### src/rtl/vga_pixel_fetch_if.sv
// Frame-memory read bus used by the VGA pixel prefetch engine.
// One outstanding request; the slave answers with a one-clk ack and data in that same cycle.
interface vga_pixel_fetch_if #(
    parameter int V = 192,
    parameter int S = 32
);
    logic         mem_req;
    logic [S-1:0] mem_addr;
    logic         mem_ack;
    logic [V-1:0] mem_rdata;

    modport master (
        output mem_req,
        output mem_addr,
        input  mem_ack,
        input  mem_rdata
    );

    modport slave (
        input  mem_req,
        input  mem_addr,
        output mem_ack,
        output mem_rdata
    );
endinterface

### src/rtl/vga_pixel_fetch.sv
// VGA pixel prefetch engine: streams image words from frame memory into a small FIFO
// ahead of the raster and unpacks two RGB pixels per word onto registered r/g/b outputs.
module vga_pixel_fetch #(
    parameter int V          = 192,
    parameter int S          = 32,
    parameter int IMG_W      = 100,
    parameter int IMG_H      = 100,
    parameter int BASE_ADDR  = 0,
    parameter int ADDR_STEP  = 1,
    parameter int FIFO_DEPTH = 4
) (
    input  logic                 clk,
    input  logic                 rst,
    input  logic                 pix_tick,
    input  logic                 frame_start,
    input  logic                 video_on,
    input  logic [9:0]           x,
    input  logic [9:0]           y,
    vga_pixel_fetch_if.master    mem,
    output logic [7:0]           r,
    output logic [7:0]           g,
    output logic [7:0]           b,
    output logic                 underflow
);

    localparam int               NWORDS  = IMG_W * IMG_H / 2;
    localparam int               PTR_W   = $clog2(FIFO_DEPTH);
    localparam logic [PTR_W:0]   DEPTH_C = (PTR_W + 1)'(FIFO_DEPTH);
    localparam logic [9:0]       IMG_W_C = 10'(IMG_W);
    localparam logic [9:0]       IMG_H_C = 10'(IMG_H);

    typedef enum logic [1:0] {
        ST_IDLE  = 2'd0,
        ST_FETCH = 2'd1,
        ST_WAIT  = 2'd2,
        ST_DONE  = 2'd3
    } state_t;

    state_t             state_q, state_d;
    logic               memReq_q, memReq_d;
    logic [S-1:0]       memAddr_q, memAddr_d;
    logic [31:0]        wordCnt_q, wordCnt_d;
    logic               push, pop, flush;

    // Only the 8-bit colour of each lane is kept: {B1,G1,R1,B0,G0,R0}, R0 in the low byte.
    logic [47:0]        fifoMem_q [FIFO_DEPTH];
    logic [PTR_W-1:0]   wrPtr_q, rdPtr_q;
    logic [PTR_W:0]     count_q;
    logic [47:0]        pushWord;
    logic [47:0]        headWord;

    logic               half_q, half_d;
    logic               underflow_q, underflow_d;
    logic [7:0]         pixR_q, pixR_d, pixG_q, pixG_d, pixB_q, pixB_d;
    logic               inImage;
    logic               unusedLaneBits;

    assign pushWord = {mem.mem_rdata[167:160], mem.mem_rdata[135:128], mem.mem_rdata[103:96],
                       mem.mem_rdata[71:64],   mem.mem_rdata[39:32],   mem.mem_rdata[7:0]};
    assign unusedLaneBits = ^{mem.mem_rdata[191:168], mem.mem_rdata[159:136], mem.mem_rdata[127:104],
                              mem.mem_rdata[95:72],   mem.mem_rdata[63:40],   mem.mem_rdata[31:8]};
    assign headWord = fifoMem_q[rdPtr_q];
    assign inImage  = video_on && (x < IMG_W_C) && (y < IMG_H_C);

    // Fetch FSM next state: one request at a time, only when a FIFO slot is free; frame_start restarts everything.
    always_comb begin
        state_d   = state_q;
        memReq_d  = memReq_q;
        memAddr_d = memAddr_q;
        wordCnt_d = wordCnt_q;
        push      = 1'b0;
        flush     = 1'b0;
        case (state_q)
            ST_IDLE: begin
                memReq_d = 1'b0;
            end
            ST_FETCH: begin
                if (count_q < DEPTH_C) begin
                    memReq_d = 1'b1;
                    state_d  = ST_WAIT;
                end
            end
            ST_WAIT: begin
                if (mem.mem_ack) begin
                    push      = 1'b1;
                    memReq_d  = 1'b0;
                    memAddr_d = memAddr_q + S'(ADDR_STEP);
                    wordCnt_d = wordCnt_q + 32'd1;
                    state_d   = (wordCnt_q + 32'd1 == 32'(NWORDS)) ? ST_DONE : ST_FETCH;
                end
            end
            ST_DONE: begin
                memReq_d = 1'b0;
            end
            default: state_d = ST_IDLE;
        endcase
        if (frame_start) begin
            state_d   = ST_FETCH;
            memReq_d  = 1'b0;
            memAddr_d = S'(BASE_ADDR);
            wordCnt_d = '0;
            push      = 1'b0;
            flush     = 1'b1;
        end
    end

    // Pixel path: on each pixel strobe pick the head word's half, or blank; an empty FIFO in the image skips the pixel.
    always_comb begin
        pixR_d      = pixR_q;
        pixG_d      = pixG_q;
        pixB_d      = pixB_q;
        half_d      = half_q;
        underflow_d = underflow_q;
        pop         = 1'b0;
        if (pix_tick) begin
            pixR_d = 8'h00;
            pixG_d = 8'h00;
            pixB_d = 8'h00;
            if (inImage) begin
                if (count_q != '0) begin
                    if (half_q) begin
                        pixR_d = headWord[31:24];
                        pixG_d = headWord[39:32];
                        pixB_d = headWord[47:40];
                    end else begin
                        pixR_d = headWord[7:0];
                        pixG_d = headWord[15:8];
                        pixB_d = headWord[23:16];
                    end
                    half_d = ~half_q;
                    pop    = half_q;
                end else begin
                    underflow_d = 1'b1;
                end
            end
        end
        if (flush) begin
            half_d = 1'b0;
        end
    end

    // Control registers: FSM, request/address, counters, FIFO pointers and registered colour outputs.
    always_ff @(posedge clk or negedge rst) begin
        if (!rst) begin
            state_q     <= ST_IDLE;
            memReq_q    <= 1'b0;
            memAddr_q   <= S'(BASE_ADDR);
            wordCnt_q   <= '0;
            wrPtr_q     <= '0;
            rdPtr_q     <= '0;
            count_q     <= '0;
            half_q      <= 1'b0;
            underflow_q <= 1'b0;
            pixR_q      <= 8'h00;
            pixG_q      <= 8'h00;
            pixB_q      <= 8'h00;
        end else begin
            state_q     <= state_d;
            memReq_q    <= memReq_d;
            memAddr_q   <= memAddr_d;
            wordCnt_q   <= wordCnt_d;
            half_q      <= half_d;
            underflow_q <= underflow_d;
            pixR_q      <= pixR_d;
            pixG_q      <= pixG_d;
            pixB_q      <= pixB_d;
            if (flush) begin
                wrPtr_q <= '0;
                rdPtr_q <= '0;
                count_q <= '0;
            end else begin
                if (push) wrPtr_q <= wrPtr_q + 1'b1;
                if (pop)  rdPtr_q <= rdPtr_q + 1'b1;
                case ({push, pop})
                    2'b10:   count_q <= count_q + 1'b1;
                    2'b01:   count_q <= count_q - 1'b1;
                    default: count_q <= count_q;
                endcase
            end
        end
    end

    // FIFO storage needs no reset: the count and pointers decide what is valid.
    always_ff @(posedge clk) begin
        if (push) fifoMem_q[wrPtr_q] <= pushWord;
    end

    assign mem.mem_req  = memReq_q;
    assign mem.mem_addr = memAddr_q;
    assign r            = pixR_q;
    assign g            = pixG_q;
    assign b            = pixB_q;
    assign underflow    = underflow_q;

endmodule

### src/flat_wrapper.sv
// flat-port wrapper written by rule: the top's interface ports become plain ports
module vga_pixel_fetch_flat 
#(
    parameter int V          = 192,
    parameter int S          = 32,
    parameter int IMG_W      = 100,
    parameter int IMG_H      = 100,
    parameter int BASE_ADDR  = 0,
    parameter int ADDR_STEP  = 1,
    parameter int FIFO_DEPTH = 4
)
  (clk, rst, pix_tick, frame_start, video_on, x, y, r, g, b, underflow, mem_mem_req, mem_mem_addr, mem_mem_ack, mem_mem_rdata);
  vga_pixel_fetch_if #(.V(V), .S(S)) mem_i ();
  input  logic clk;
  input  logic rst;
  input  logic pix_tick;
  input  logic frame_start;
  input  logic video_on;
  input  logic [9:0] x;
  input  logic [9:0] y;
  output logic [7:0] r;
  output logic [7:0] g;
  output logic [7:0] b;
  output logic underflow;
  output wire logic [$bits(mem_i.mem_req)-1:0] mem_mem_req;
  output wire logic [$bits(mem_i.mem_addr)-1:0] mem_mem_addr;
  input wire logic [$bits(mem_i.mem_ack)-1:0] mem_mem_ack;
  input wire logic [$bits(mem_i.mem_rdata)-1:0] mem_mem_rdata;
  assign mem_mem_req = mem_i.mem_req;
  assign mem_mem_addr = mem_i.mem_addr;
  assign mem_i.mem_ack = mem_mem_ack;
  assign mem_i.mem_rdata = mem_mem_rdata;
  vga_pixel_fetch #(.V(V), .S(S), .IMG_W(IMG_W), .IMG_H(IMG_H), .BASE_ADDR(BASE_ADDR), .ADDR_STEP(ADDR_STEP), .FIFO_DEPTH(FIFO_DEPTH)) u_core (.clk(clk), .rst(rst), .pix_tick(pix_tick), .frame_start(frame_start), .video_on(video_on), .x(x), .y(y), .mem(mem_i), .r(r), .g(g), .b(b), .underflow(underflow));
endmodule
### config.mk
export PLATFORM = asap7
export DESIGN_NAME = vga_pixel_fetch_flat
export DESIGN_NICKNAME = d
export VERILOG_FILES = /design/src/rtl/vga_pixel_fetch_if.sv /design/src/rtl/vga_pixel_fetch.sv /design/src/flat_wrapper.sv
export SDC_FILE = /design/constraint.sdc
export NUM_CORES = 1
export LEC_CHECK = 0
export ABC_AREA = 1
export BUFFER_PORTS_ARGS = -buffer_cell BUFx2_ASAP7_75t_R
export CORE_AREA = 1 1 25.4 25.6
export CORNER = BC
export DETAILED_ROUTE_END_ITERATION = 8
export DIE_AREA = 0 0 26.4 26.6
export SYNTH_ARGS = -nofsm -noshare
export SYNTH_HDL_FRONTEND = slang
export SYNTH_SLANG_ARGS = --single-unit
### constraint.sdc
# times in ps, capacitances in fF
create_clock -name clk -period 360 [get_ports clk]
set_input_delay 108 -clock clk [delete_from_list [all_inputs] [get_ports clk]]
set_output_delay 108 -clock clk [all_outputs]
set_load 2 [all_outputs]
Yosys cells after proc, flatten, opt, wreduce, memory -nomap -nowiden
Memories as Yosys holds them, arrays and structs flattened.
Cells that the tools add are included.
W data, S select, Z words.
{"block": "word_totals", "ff_bits": 100, "mem_bits_rw": 192, "in_bits": 218, "output_inout_bits": 58, "elab_cells": 94, "n_memories": 1}
{"block": "classes", "addsub": 6, "n_lt_le_gt_ge": 3, "eq_ne": 8, "n_mux": 43, "bitwise": 2, "reduce_logical": 19}
{"name": "u_core.fifoMem_q", "depth": 4, "word_bits": 48, "read_ports": 1, "rd_clocked_by_memory_dff": 0, "write_ports": 1, "line_no": "vga_pixel_fetch.sv:46", "source": "logic [47:0] fifoMem_q [FIFO_DEPTH];"}
{"operator": "$mux W32", "n": 6}
{"operator": "$mux W8", "n": 9}
{"operator": "$add A32 B1 Y32 const B", "n": 2}
{"operator": "$eq A32 B13 Y1 const B", "n": 1}
{"operator": "$lt A10 B7 Y1 const B", "n": 2}
{"operator": "$mux W1", "n": 16}
{"operator": "$mux W2", "n": 8}
{"operator": "$reduce_bool A2 Y1", "n": 7}
{"operator": "$reduce_and A3 Y1", "n": 3}
{"operator": "$reduce_bool A3 Y1", "n": 3}
{"operator": "$eq A2 B2 Y1 const B", "n": 3}
{"operator": "$pmux W3 S2", "n": 1}
{"operator": "$add A2 B1 Y2 const B", "n": 2}
{"operator": "$eq A2 B1 Y1 const B", "n": 2}
{"operator": "$pmux W2 S2", "n": 1}
{"operator": "$reduce_and A2 Y1", "n": 2}
{"operator": "$add A3 B1 Y3 const B", "n": 1}
{"operator": "$lt A3 B3 Y1 const B", "n": 1}
{"operator": "$mux W3", "n": 1}
{"operator": "$ne A3 B2 Y1 const B", "n": 1}
{"operator": "$ne A3 B3 Y1 const B", "n": 1}
{"operator": "$pmux W1 S3", "n": 1}
{"operator": "$sub A3 B1 Y3 const B", "n": 1}
{"operator": "$logic_and A1 B1 Y1", "n": 2}
{"operator": "3 further kinds", "n": 4}

Logic depth before layout (Yosys ltp)
Gate-level depths: netlist of the first run.
{"block": "logic_depth", "depth_word": 8, "depth_mapped": 14, "mapped_depth_nobuf": 13}

Worst setup path after synthesis of the first run
OpenSTA, ideal clock, no wires.
{"block": "synth_timing", "kind": "input port to flip-flop", "start": "in pix_tick", "end": "reg u_core.count_q[2]", "setup_ps": 14.9, "arrival_ps": 265.5, "t_required_ps": 345.1, "setup_slack_ps": 79.6, "stages": 11, "path_buffers": 1, "cell_sequence": "BUFx4f -> AND3x1 -> AND4x2 -> NAND2x2 -> NOR2x2 -> NOR2x1 -> INVx1 -> AOI21x1 -> OAI21x1 -> NAND2x1 -> NOR2x1"}
{"block": "synth_between", "elab_chain_len": 4, "word_cells_on_any_way": 6}
{"element": "from (decl)", "line_no": "flat_wrapper.sv:16", "source": "input logic pix_tick;"}
{"element": "$mux W1 (*)", "line_no": "vga_pixel_fetch.sv:115", "source": "if (pix_tick) begin"}
{"element": "$eq A2 B1 Y1 or $eq A2 B2 Y1 (tied branches)", "line_no": "vga_pixel_fetch.sv:174", "source": "case ({push, pop})"}
{"element": "$pmux W3 S2", "line_no": "vga_pixel_fetch.sv:174"}
{"element": "$mux W3", "line_no": "vga_pixel_fetch.sv:167", "source": "if (flush) begin"}
{"element": "to (signal assigned)", "line_no": "vga_pixel_fetch.sv:175", "source": "2'b10: count_q <= count_q + 1'b1;"}
{"element": "to (signal assigned)", "line_no": "vga_pixel_fetch.sv:176", "source": "2'b01: count_q <= count_q - 1'b1;"}
{"element": "to (signal assigned)", "line_no": "vga_pixel_fetch.sv:177", "source": "default: count_q <= count_q;"}
{"element": "to (decl)", "line_no": "vga_pixel_fetch.sv:48", "source": "logic [PTR_W:0] count_q;"}
Mark *: on every way between the ends. The rest lies on a longest branch, timed or not.
A chain may end at the register's enable or synchronous reset.

Final worst setup path of the first run
{"block": "layout_timing", "start": "reg u_core.state_q[0]", "end": "mem u_core.fifoMem_q[1][28]"}
{"block": "layout_between", "elab_chain_len": 5}
{"element": "from (decl)", "line_no": "vga_pixel_fetch.sv:39", "source": "state_t state_q, state_d;"}
{"element": "from (signal assigned)", "line_no": "vga_pixel_fetch.sv:158", "source": "state_q <= state_d;"}
{"element": "$eq A2 B2 Y1", "line_no": "vga_pixel_fetch.sv:73", "source": "case (state_q)"}
{"element": "$mux W1", "line_no": "vga_pixel_fetch.sv:73"}
{"element": "$mux W1", "line_no": "vga_pixel_fetch.sv:97", "source": "if (frame_start) begin"}
{"element": "$mux W1", "line_no": "vga_pixel_fetch.sv:185", "source": "if (push) fifoMem_q[wrPtr_q] <= pushWord;"}
{"element": "$mux W1 (implied by the code)", "line_no": "vga_pixel_fetch.sv:185"}
{"element": "to (decl)", "line_no": "vga_pixel_fetch.sv:46"}
Every way passes these cells.

==> qor.csv, run 1 <==
stage,metric,value,unit
worst_setup_path,Crit Path Max Fanout,68,
routing,DRC violation count after routing,0,
worst_setup_path,Worst EP arrival,340,ps
routing,Total Routed Length,4.47,mm
worst_setup_path,Required @ worst endpoint,414,ps
die,die area,702,um^2
grt,total track usage,0.0753,
power_and_ir_drop,sequential share of power,0.489,
yosys,library cell with the largest summed area after synthesis,DFFHQNx1_ASAP7_75t_R,
placed_design,number of buffer cells added on primary ports,127,
timing,fraction of the cycle the final worst path needs,0.793,
timing,relative slew slack,0.253,
hold_path,sink of the worst hold path,u_core.b[0],
final_layout,final standard cell area without fillers,228,um^2
routing,average detailed-routed wire length per instance,2.34,um
hold_path,WHS Path Cells,1,
power_and_ir_drop,clock share of power,0.334,
final_layout,Nets,1935,
yosys,register area share after synthesis,0.454,
routing,drt via density,7.26,
power_and_ir_drop,VDD IR max,5.39,mV
yosys,count of mapped cells out of synthesis,1542,
routing,total vias in the final route,13900,
placed_design,total cell area at the placement stage,221,um^2
yosys,count of yosys warnings during synthesis,1,
timing,Post-Route Skew,6.39,ps
worst_setup_path,number of cells on the critical path,7,
yosys,post-synthesis async set-or-reset flop share,0.342,
timing,number of setup violations in the final report,0,
routing,M3 routed wirelength,2.19,mm
worst_setup_path,Reg2Reg Capture Point,u_core.fifoMem_q[1][28],
routing,post-route ant nets,0,
power_and_ir_drop,Comb power frac,0.177,
die,width of the chip,26.4,um
routing,detailed-routed wire length on M4,268,um
clocking,Post-CTS Setup Inserts,0,
hold_path,Hold Crit Class,reg2reg,
timing,Final Critical Period,285,ps
worst_setup_path,classification of the worst setup path,reg2reg,
yosys,Post-Synthesis Mean Instance Area,0.134,um^2
timing,maximum operating frequency,3.50,GHz
clocking,deepest clock path buffer count,3,
job,max-cap violations,0,
timing,final-report max-slew violation count,0,
clocking,CTS Root Buffer Type,BUFx8_ASAP7_75t_R,
hold_path,worst hold start,u_core.b[0],
yosys,most instantiated flip-flop cell in the synthesis netlist,DFFHQNx1_ASAP7_75t_R,
run_status,outcome,finished clean,
power_and_ir_drop,leakage power total,129,nW
worst_setup_path,nature of the critical path startpoint,flip-flop,
worst_setup_path,crit path capture type,flip-flop,
power_and_ir_drop,Int Pwr,1.98,mW
grt,vias in the first global route,12700,
placed_design,weighted congestion at the end of routability-driven global placement,0.555,
final_layout,antenna fix cells,0,
clocking,number of hold buffers added after CTS,0,
worst_setup_path,R2R depth,7,
die,top-level I/O count,276,
die,area of the core,592,um^2
clocking,TritonCTS buffer count,17,
power_and_ir_drop,net switching power,0.714,mW
yosys,most numerous cell in the Yosys netlist,AO21x1_ASAP7_75t_R,
worst_setup_path,Slowest Stage Delay on Critical Path,40,ps
worst_setup_path,crit-path cells,INVx1 > NOR2x1 > AND3x1 > NAND2x2 > BUFx6f > NAND2x1 > OA21x2,
routing,first-iteration detailed-routing DRC count,232,
worst_setup_path,family with the most delay on the worst path,simple AND/OR/NAND/NOR gates,
worst_setup_path,R2R setup slack,75,ps
clocking,latest clock arrival within the worst-skew pair,67,ps
clocking,clock-pin slew on the worst setup and hold paths,14,ps
timing,final hold violation count,0,
placed_design,hpwl dp,3.01,mm
timing,RSZ-0062 raised after global routing,no,
power_and_ir_drop,fraction of power spent switching nets,0.265,
timing,measured slew at the worst slew-check pin,239,ps
yosys,leading post-synthesis cells by instance count,"AO21x1_ASAP7_75t_R, DFFHQNx1_ASAP7_75t_R, NOR2x1_ASAP7_75t_R",
power_and_ir_drop,total power of the final layout,2.70,mW
die,placement row count,90,
yosys,"top cells by area, synth","DFFHQNx1_ASAP7_75t_R, DFFASRHQNx1_ASAP7_75t_R, AO21x1_ASAP7_75t_R",
yosys,netlist area before placement,207,um^2
clocking,CTS tree,built,
die,die outline height,26.6,um
routing,DRT Pass-1 Iters,4,
yosys,share of the synthesized area in the top cell type,0.271,
yosys,Seq cells post-synth,292,
clocking,H-Tree Level Count,1,
grt,maximum number of pins on one net before global-route repair,99,
grt,wire length of the first global-routing pass,6.91,mm
clocking,Resize count post-CTS,0,
power_and_ir_drop,power density cells,11900,mW/mm^2
routing,wire length the detailed router placed on M2,1.85,mm
timing,aggregate negative setup slack,0,ps
worst_setup_path,Critical-path top delay cell,AND3x1_ASAP7_75t_R,
die,effective utilization at floorplan,0.349,
clocking,clock sink count,292,
final_layout,post-synthesis to final-layout area growth,10.1,%
grt,GRT overflow,0,
final_layout,fraction of final layout cells with drive strength greater than 1,0.215,
worst_setup_path,FF-to-FF Start,u_core.state_q[0],
worst_setup_path,number of buffer and inverter instances along the worst setup path,2,
yosys,Yosys cell types,42,
## per-stage QoR
| stage | hold WS (ps) | cells | utilization | worst slack (ps) |
|---|---|---|---|---|
| 2_1_floorplan | 36.9 | 1641 | - | 79.6 |
| 3_3_place_gp | 38.3 | 1878 | 0.374 | 61.5 |
| 3_5_place_dp | 38.1 | 1878 | 0.374 | 61.2 |
| 4_1_cts | 38.6 | 1908 | 0.385 | 89.5 |
| 5_1_grt | 39.3 | 1908 | 0.385 | 74.5 |
| 6_report | 38.1 | 1908 | 0.385 | 74.5 |
## worst max path at each step
stage / to / from / slack [ps]
after floorplan: u_core.count_q[2] / pix_tick / 80
after global placement: u_core.fifoMem_q[3][2] / mem_mem_ack / 62
after CTS: mem_mem_addr[24] / u_core.mem.mem_addr[24] / 90
after detailed placement: u_core.fifoMem_q[3][22] / mem_mem_ack / 61
final: u_core.fifoMem_q[1][28] / u_core.state_q[0] / 75
after global routing: u_core.fifoMem_q[1][28] / u_core.state_q[0] / 75
## layout make-up
type	count	area [um^2]
timing repair buffer	155	12.3
clock buffer	26	5.99
inverter	120	5.37
clock inverter	4	0.394
fill	2827	364
tap	180	5.25
multi-input combinational	1031	100
tie	100	4.37
sequential	292	93.9
## power by group through the flow
stage	Sequential (mW)	Clock [mW]	Combinational, mW
6_report	1.32	0.901	0.478
5_1_grt	1.32	0.948	0.503
4_1_cts	1.32	0.914	0.480
3_5_place_dp	1.35	0	0.478
3_3_place_gp	1.35	0	0.475
2_1_floorplan	1.35	0	0.412
## layer usage
layer | track usage | part of all wire | vias up
M1 | - | - | 5401
M2 | 0.179 | 0.41 | 7805
M3 | 0.156 | 0.49 | 546
M4 | 0.0139 | 0.060 | 99
M5 | 0.0170 | 0.036 | 0
M6 | 0 | 0 | 0
M7 | 0 | 0 | -
## cell usage in the layout (no fill, tap or decap), types with 14 or more instances in the layout
master | netlist | routed
INVx1_ASAP7_75t_R | 116 | 115
BUFx2_ASAP7_75t_R | 85 | 134
DFFASRHQNx1_ASAP7_75t_R | 100 | 100
NOR2x1_ASAP7_75t_R | 156 | 156
TIEHIx1_ASAP7_75t_R | 1 | 100
OAI21x1_ASAP7_75t_R | 45 | 45
NAND2x1_ASAP7_75t_R | 146 | 145
AND2x2_ASAP7_75t_R | 21 | 21
AND3x1_ASAP7_75t_R | 32 | 31
DFFHQNx1_ASAP7_75t_R | 192 | 192
AO22x1_ASAP7_75t_R | 16 | 16
OA21x2_ASAP7_75t_R | 109 | 109
AO21x1_ASAP7_75t_R | 387 | 387
BUFx3_ASAP7_75t_R | 10 | 18
BUFx16f_ASAP7_75t_R | 0 | 14
## registers in the layout, summed over array words and instances, names as in the netlist
signal	flops
u_core.fifoMem_q	192
u_core.mem.mem_addr	32
u_core.wordCnt_q	32
u_core.b	8
u_core.g	8
u_core.r	8
u_core.count_q	3
u_core.rdPtr_q	2
u_core.state_q	2
u_core.wrPtr_q	2
u_core.half_q	1
u_core.mem.mem_req	1
u_core.underflow	1
## kinds of logic after synthesis
kind of cell,after synthesis,share of synthesized area
other,1,0.000212
AO/OA/AOI/OAI,598,0.279
flip-flops,292,0.454
AND/OR/NAND/NOR,414,0.190
XOR/XNOR,19,0.0150
buffers and inverters,218,0.0619
Power figures use the tool's default switching activity.
==> inputs of run 2 (changes only) <==
- clock period: 360 -> 250 ps (I/O delays scaled with it)
==> run 2 against run 1 <==
Against the previous run: global-route usage increased by 0.21 points; hold slack got worse by 20 ps; sequential share of layout area decreased by 1.3 points; via count increased by 2.0%; critical path depth increased by 3; maximum frequency increased by 18%; critical endpoint is now u_core.mem.mem_addr[19]; largest cell class unchanged.
==> qor.csv, run 2 (same netlist as run 1, synthesis figures left out) <==
stage,metric,value,unit
routing,average detailed-routed wire length per instance,2.33,um
placed_design,number of buffer cells added on primary ports,127,
timing,final hold violation count,0,
final_layout,"leading cell types in the layout, fill and taps excluded","AO21x1_ASAP7_75t_R, DFFHQNx1_ASAP7_75t_R, NOR2x1_ASAP7_75t_R",
grt,maximum number of pins on one net before global-route repair,99,
routing,drt via density,7.21,
worst_setup_path,capture point of the worst path,u_core.mem.mem_addr[19],
placed_design,hpwl dp,3.17,mm
placed_design,Worst Setup Slack post-DPL,-1.21,ps
timing,aggregate negative setup slack,0,ps
timing,Final Critical Period,242,ps
timing,fraction of the cycle the final worst path needs,0.968,
grt,wire length of the first global-routing pass,7.06,mm
final_layout,post-synthesis to final-layout area growth,13.6,%
clocking,clock sink count,292,
routing,first-iteration detailed-routing DRC count,234,
clocking,number of hold buffers added after CTS,0,
timing,Post-Route Skew,7.11,ps
worst_setup_path,R2R setup slack,8,ps
grt,vias in the first global route,13200,
die,placement row count,90,
die,die outline height,26.6,um
clocking,clock-pin slew on the worst setup and hold paths,21,ps
routing,total vias in the final route,14100,
clocking,CTS Root Buffer Type,BUFx8_ASAP7_75t_R,
timing,maximum operating frequency,4.13,GHz
routing,DRT Pass-1 Iters,3,
timing,RSZ-0062 raised after global routing,no,
clocking,H-Tree Level Count,1,
timing,worst setup slack after layout,8.10,ps
worst_setup_path,classification of the worst setup path,reg2reg,
timing,final-report max-slew violation count,0,
final_layout,"commonest non-fill, non-tap cell in the layout",AO21x1_ASAP7_75t_R,
worst_setup_path,R2R depth,10,
worst_setup_path,Required @ worst endpoint,304,ps
clocking,TritonCTS buffer count,18,
die,effective utilization at floorplan,0.349,
run_status,outcome,finished clean,
worst_setup_path,crit path capture type,flip-flop,
grt,total track usage,0.0774,
worst_setup_path,startpoint of the most critical setup path,u_core.mem.mem_addr[0],
grt,GRT overflow,0,
power_and_ir_drop,total power of the final layout,4.03,mW
timing,measured slew at the worst slew-check pin,131,ps
die,area of the core,592,um^2
clocking,CTS tree,built,
final_layout,fraction of final layout cells with drive strength greater than 1,0.237,
power_and_ir_drop,leakage power total,139,nW
clocking,latest clock arrival within the worst-skew pair,69,ps
worst_setup_path,nature of the critical path startpoint,flip-flop,
worst_setup_path,FF-to-FF Start,u_core.mem.mem_addr[0],
placed_design,weighted congestion at the end of routability-driven global placement,0.542,
die,die area,702,um^2
worst_setup_path,Crit Path Max Fanout,9,
clocking,deepest clock path buffer count,3,
worst_setup_path,Reg2Reg Capture Point,u_core.mem.mem_addr[19],
timing,number of setup violations in the final report,0,
routing,post-route ant nets,0,
die,top-level I/O count,276,
final_layout,Nets,1986,
final_layout,antenna fix cells,0,
timing,relative slew slack,0.592,
routing,DRC violation count after routing,0,
final_layout,max FFs per register,192,
job,max-cap violations,0,
die,width of the chip,26.4,um
power_and_ir_drop,VDD IR max,6.60,mV
hold_path,Hold Crit Class,in2reg,
routing,Total Routed Length,4.57,mm
power_and_ir_drop,power density cells,17200,mW/mm^2
worst_setup_path,Worst EP arrival,296,ps
final_layout,top register by number of flip-flops,u_core.fifoMem_q,
run 2: worst min-delay path by stage:
stage	slack (ps)	cells past startpoint	startpoint	to
floorplan	37	1	u_core.b[4]	u_core.b[4]
global placement	38	1	u_core.r[5]	u_core.r[5]
detailed placement	38	1	u_core.g[3]	u_core.g[3]
CTS	18	2	mem_mem_rdata[97]	u_core.fifoMem_q[0][25]
global route	16	2	mem_mem_rdata[97]	u_core.fifoMem_q[0][25]
finish	18	2	mem_mem_rdata[97]	u_core.fifoMem_q[0][25]
run 2: what timing repair did:
item	4_1_cts	5_1_grt
endpoints found under the setup margin	0	1
gates resized for setup	0	1
setup buffers	0	1
run 2: final cells by class:
cell class	count	area (um^2)
fillers	2830	357
clock buffers	26	6.71
well taps	180	5.25
multi-input cells	1031	100
inverters	120	5.37
repair buffers	205	17.9
flip-flops and latches	292	93.9
tie cells	100	4.37
clock inverters	5	1.17
run 2: critical path, cell delays in order, from the launching register on:
cell                     delay (ps)
DFFASRHQNx1_ASAP7_75t_R          51
NOR2x1_ASAP7_75t_R               12
NAND2x1_ASAP7_75t_R              13
NOR2x1_ASAP7_75t_R               17
AND3x4_ASAP7_75t_R               26
AND3x4_ASAP7_75t_R               23
NAND2x2_ASAP7_75t_R              13
INVx4_ASAP7_75t_R                13
AND3x1_ASAP7_75t_R               26
AO21x1_ASAP7_75t_R               15
AND2x2_ASAP7_75t_R               14
run 2: power by group:
part | switching, mW | internal, mW | leakage [nW]
clock network | 0.661 | 0.770 | 7.16
registers | 0.117 | 1.78 | 35.3
logic | 0.285 | 0.418 | 96.6
total | 1.06 | 2.97 | 139
run 2: stage by stage:
step | util | std cells | hold WS (ps) | cell area (um^2)
2_1_floorplan | - | 1641 | 36.9 | 211
3_3_place_gp | 0.383 | 1927 | 38.3 | 227
3_5_place_dp | 0.383 | 1927 | 38.3 | 227
4_1_cts | 0.396 | 1958 | 18.3 | 235
5_1_grt | 0.397 | 1959 | 16.3 | 235
6_report | 0.397 | 1959 | 18.4 | 235
run 2: per-layer routing:
metal,vias up,global-route usage,wire length (um)
M5,0,0.0186,181
M2,7918,0.181,1860
M6,0,0,0
M3,591,0.161,2230
M7,-,0,0
M1,5503,-,-
M4,111,0.0157,303
==> inputs of run 3 (changes only) <==
- BUFFER_PORTS_ARGS: -buffer_cell BUFx2_ASAP7_75t_R -> -buffer_cell BUFx4_ASAP7_75t_R
==> run 3 against run 2 <==
Against the previous run: die area did not move; combinational power rose by 3%; sequential power barely moved; power fell by 1.3%; critical path type unchanged; critical endpoint is now u_core.state_q[1]; largest cell class unchanged; highest routed layer unchanged.
==> qor.csv, run 3 (same netlist as run 1, synthesis figures left out) <==
stage,metric,value,unit
run_status,outcome,finished clean,
final_layout,top register by number of flip-flops,u_core.fifoMem_q,
final_layout,Finished Layout Cells,1956,
worst_setup_path,Crit Path Max Fanout,4,
clocking,Post-CTS Setup Inserts,0,
clocking,deepest clock path buffer count,3,
routing,total vias in the final route,14100,
timing,Post-Route Skew,8.00,ps
job,max-cap violations,0,
final_layout,"leading cell types in the layout, fill and taps excluded","AO21x1_ASAP7_75t_R, DFFHQNx1_ASAP7_75t_R, NOR2x1_ASAP7_75t_R",
die,effective utilization at floorplan,0.349,
timing,measured slew at the worst slew-check pin,102,ps
final_layout,Nets,1982,
power_and_ir_drop,Comb power frac,0.181,
routing,DRT Pass-1 Iters,4,
die,die outline height,26.6,um
final_layout,antenna fix cells,0,
worst_setup_path,Worst EP arrival,295,ps
placed_design,number of buffer cells added on primary ports,127,
final_layout,fraction of final layout cells with drive strength greater than 1,0.236,
power_and_ir_drop,leakage power total,144,nW
timing,final-report max-slew violation count,0,
power_and_ir_drop,clock share of power,0.342,
final_layout,final standard cell area without fillers,238,um^2
power_and_ir_drop,VDD IR max,7.38,mV
die,width of the chip,26.4,um
routing,wire length the detailed router placed on M2,1.83,mm
power_and_ir_drop,net switching power,1.08,mW
clocking,CTS Root Buffer Type,BUFx8_ASAP7_75t_R,
power_and_ir_drop,total power of the final layout,3.98,mW
grt,GRT overflow,0,
grt,total track usage,0.0768,
die,die area,702,um^2
clocking,latest clock arrival within the worst-skew pair,71,ps
die,area of the core,592,um^2
power_and_ir_drop,fraction of power spent switching nets,0.271,
clocking,TritonCTS buffer count,18,
power_and_ir_drop,power density cells,16700,mW/mm^2
routing,M3 routed wirelength,2.24,mm
timing,final hold violation count,0,
timing,relative slew slack,0.682,
routing,detailed-routed wire length on M4,303,um
timing,Hold Worst Slack,20.1,ps
worst_setup_path,R2R setup slack,9,ps
clocking,clock sink count,292,
timing,aggregate negative setup slack,0,ps
worst_setup_path,R2R depth,11,
power_and_ir_drop,Int Pwr,2.90,mW
grt,maximum number of pins on one net before global-route repair,99,
placed_design,Worst Setup Slack post-DPL,-4.97,ps
routing,first-iteration detailed-routing DRC count,312,
placed_design,cell total after placement,1924,
final_layout,post-layout util,0.403,
timing,number of setup violations in the final report,0,
timing,worst setup slack after layout,8.75,ps
routing,drt via density,7.23,
clocking,Resize count post-CTS,0,
clocking,H-Tree Level Count,1,
final_layout,"commonest non-fill, non-tap cell in the layout",AO21x1_ASAP7_75t_R,
worst_setup_path,Required @ worst endpoint,304,ps
worst_setup_path,classification of the worst setup path,reg2reg,
worst_setup_path,Reg2Reg Capture Point,u_core.state_q[1],
timing,RSZ-0062 raised after global routing,no,
routing,average detailed-routed wire length per instance,2.32,um
final_layout,max FFs per register,192,
clocking,clock-pin slew on the worst setup and hold paths,14,ps
timing,maximum operating frequency,4.15,GHz
placed_design,hpwl dp,3.15,mm
placed_design,weighted congestion at the end of routability-driven global placement,0.557,
timing,Final Critical Period,241,ps
worst_setup_path,FF-to-FF Start,u_core.wordCnt_q[1],
placed_design,total cell area at the placement stage,231,um^2
routing,Total Routed Length,4.54,mm
die,top-level I/O count,276,
worst_setup_path,crit path capture type,flip-flop,
clocking,number of hold buffers added after CTS,0,
final_layout,post-synthesis to final-layout area growth,15.4,%
grt,wire length of the first global-routing pass,7.01,mm
worst_setup_path,nature of the critical path startpoint,flip-flop,
clocking,CTS tree,built,
power_and_ir_drop,sequential share of power,0.477,
hold_path,Hold Crit Class,in2async,
routing,post-route ant nets,0,
die,placement row count,90,
routing,DRC violation count after routing,0,
timing,fraction of the cycle the final worst path needs,0.965,
grt,vias in the first global route,13000,
run 3: per-layer routing:
metal / up-vias / global-route usage / part of all wire
M5: 0 / 0.0170 / 0.036
M1: 5497 / - / -
M3: 607 / 0.160 / 0.49
M2: 7904 / 0.180 / 0.40
M4: 125 / 0.0154 / 0.067
M6: 0 / 0 / 0
M7: - / 0 / 0
run 3: area by class of cell:
class                           count  area (um^2)
Clock buffer                       23         5.90
Clock inverter                      9         1.49
Fill cell                        2781          353
Inverter                          120         5.37
Multi-Input combinational cell   1031          100
Sequential cell                   292         93.9
Tap cell                          180         5.25
Tie cell                          100         4.37
Timing Repair Buffer              201         22.1
run 3: worst max-delay path by stage:
stage / to / cells after the start / from / slack, ps
finish: u_core.state_q[1] / 11 / u_core.wordCnt_q[1] / 9
global route: u_core.state_q[1] / 11 / u_core.wordCnt_q[1] / 0.5
CTS: mem_mem_addr[24] / 2 / u_core.mem.mem_addr[24] / 7
detailed placement: u_core.count_q[2] / 12 / y[9] / -5
global placement: u_core.count_q[2] / 12 / y[9] / -5
floorplan: u_core.count_q[2] / 11 / pix_tick / 3
run 3: worst max-delay path, stage by stage, from the launching register on:
cell and delay, ps:
DFFASRHQNx1_ASAP7_75t_R 54, NOR2x2_ASAP7_75t_R 15, NAND2x2_ASAP7_75t_R 17, NOR2x2_ASAP7_75t_R 20
NAND2x2_ASAP7_75t_R 15, NOR2x2_ASAP7_75t_R 17, NAND2x2_ASAP7_75t_R 19, XOR2x1_ASAP7_75t_R 23
NAND2x1_ASAP7_75t_R 10, NOR3x1_ASAP7_75t_R 12, NAND3x1_ASAP7_75t_R 9, AOI21x1_ASAP7_75t_R 10
run 3: power groups by stage:
stage | logic, mW | registers, mW | clock network [mW]
detailed placement | 0.721 | 1.95 | 0
global placement | 0.715 | 1.95 | 0
CTS | 0.724 | 1.90 | 1.38
global route | 0.757 | 1.91 | 1.44
finish | 0.721 | 1.90 | 1.36
floorplan | 0.593 | 1.94 | 0
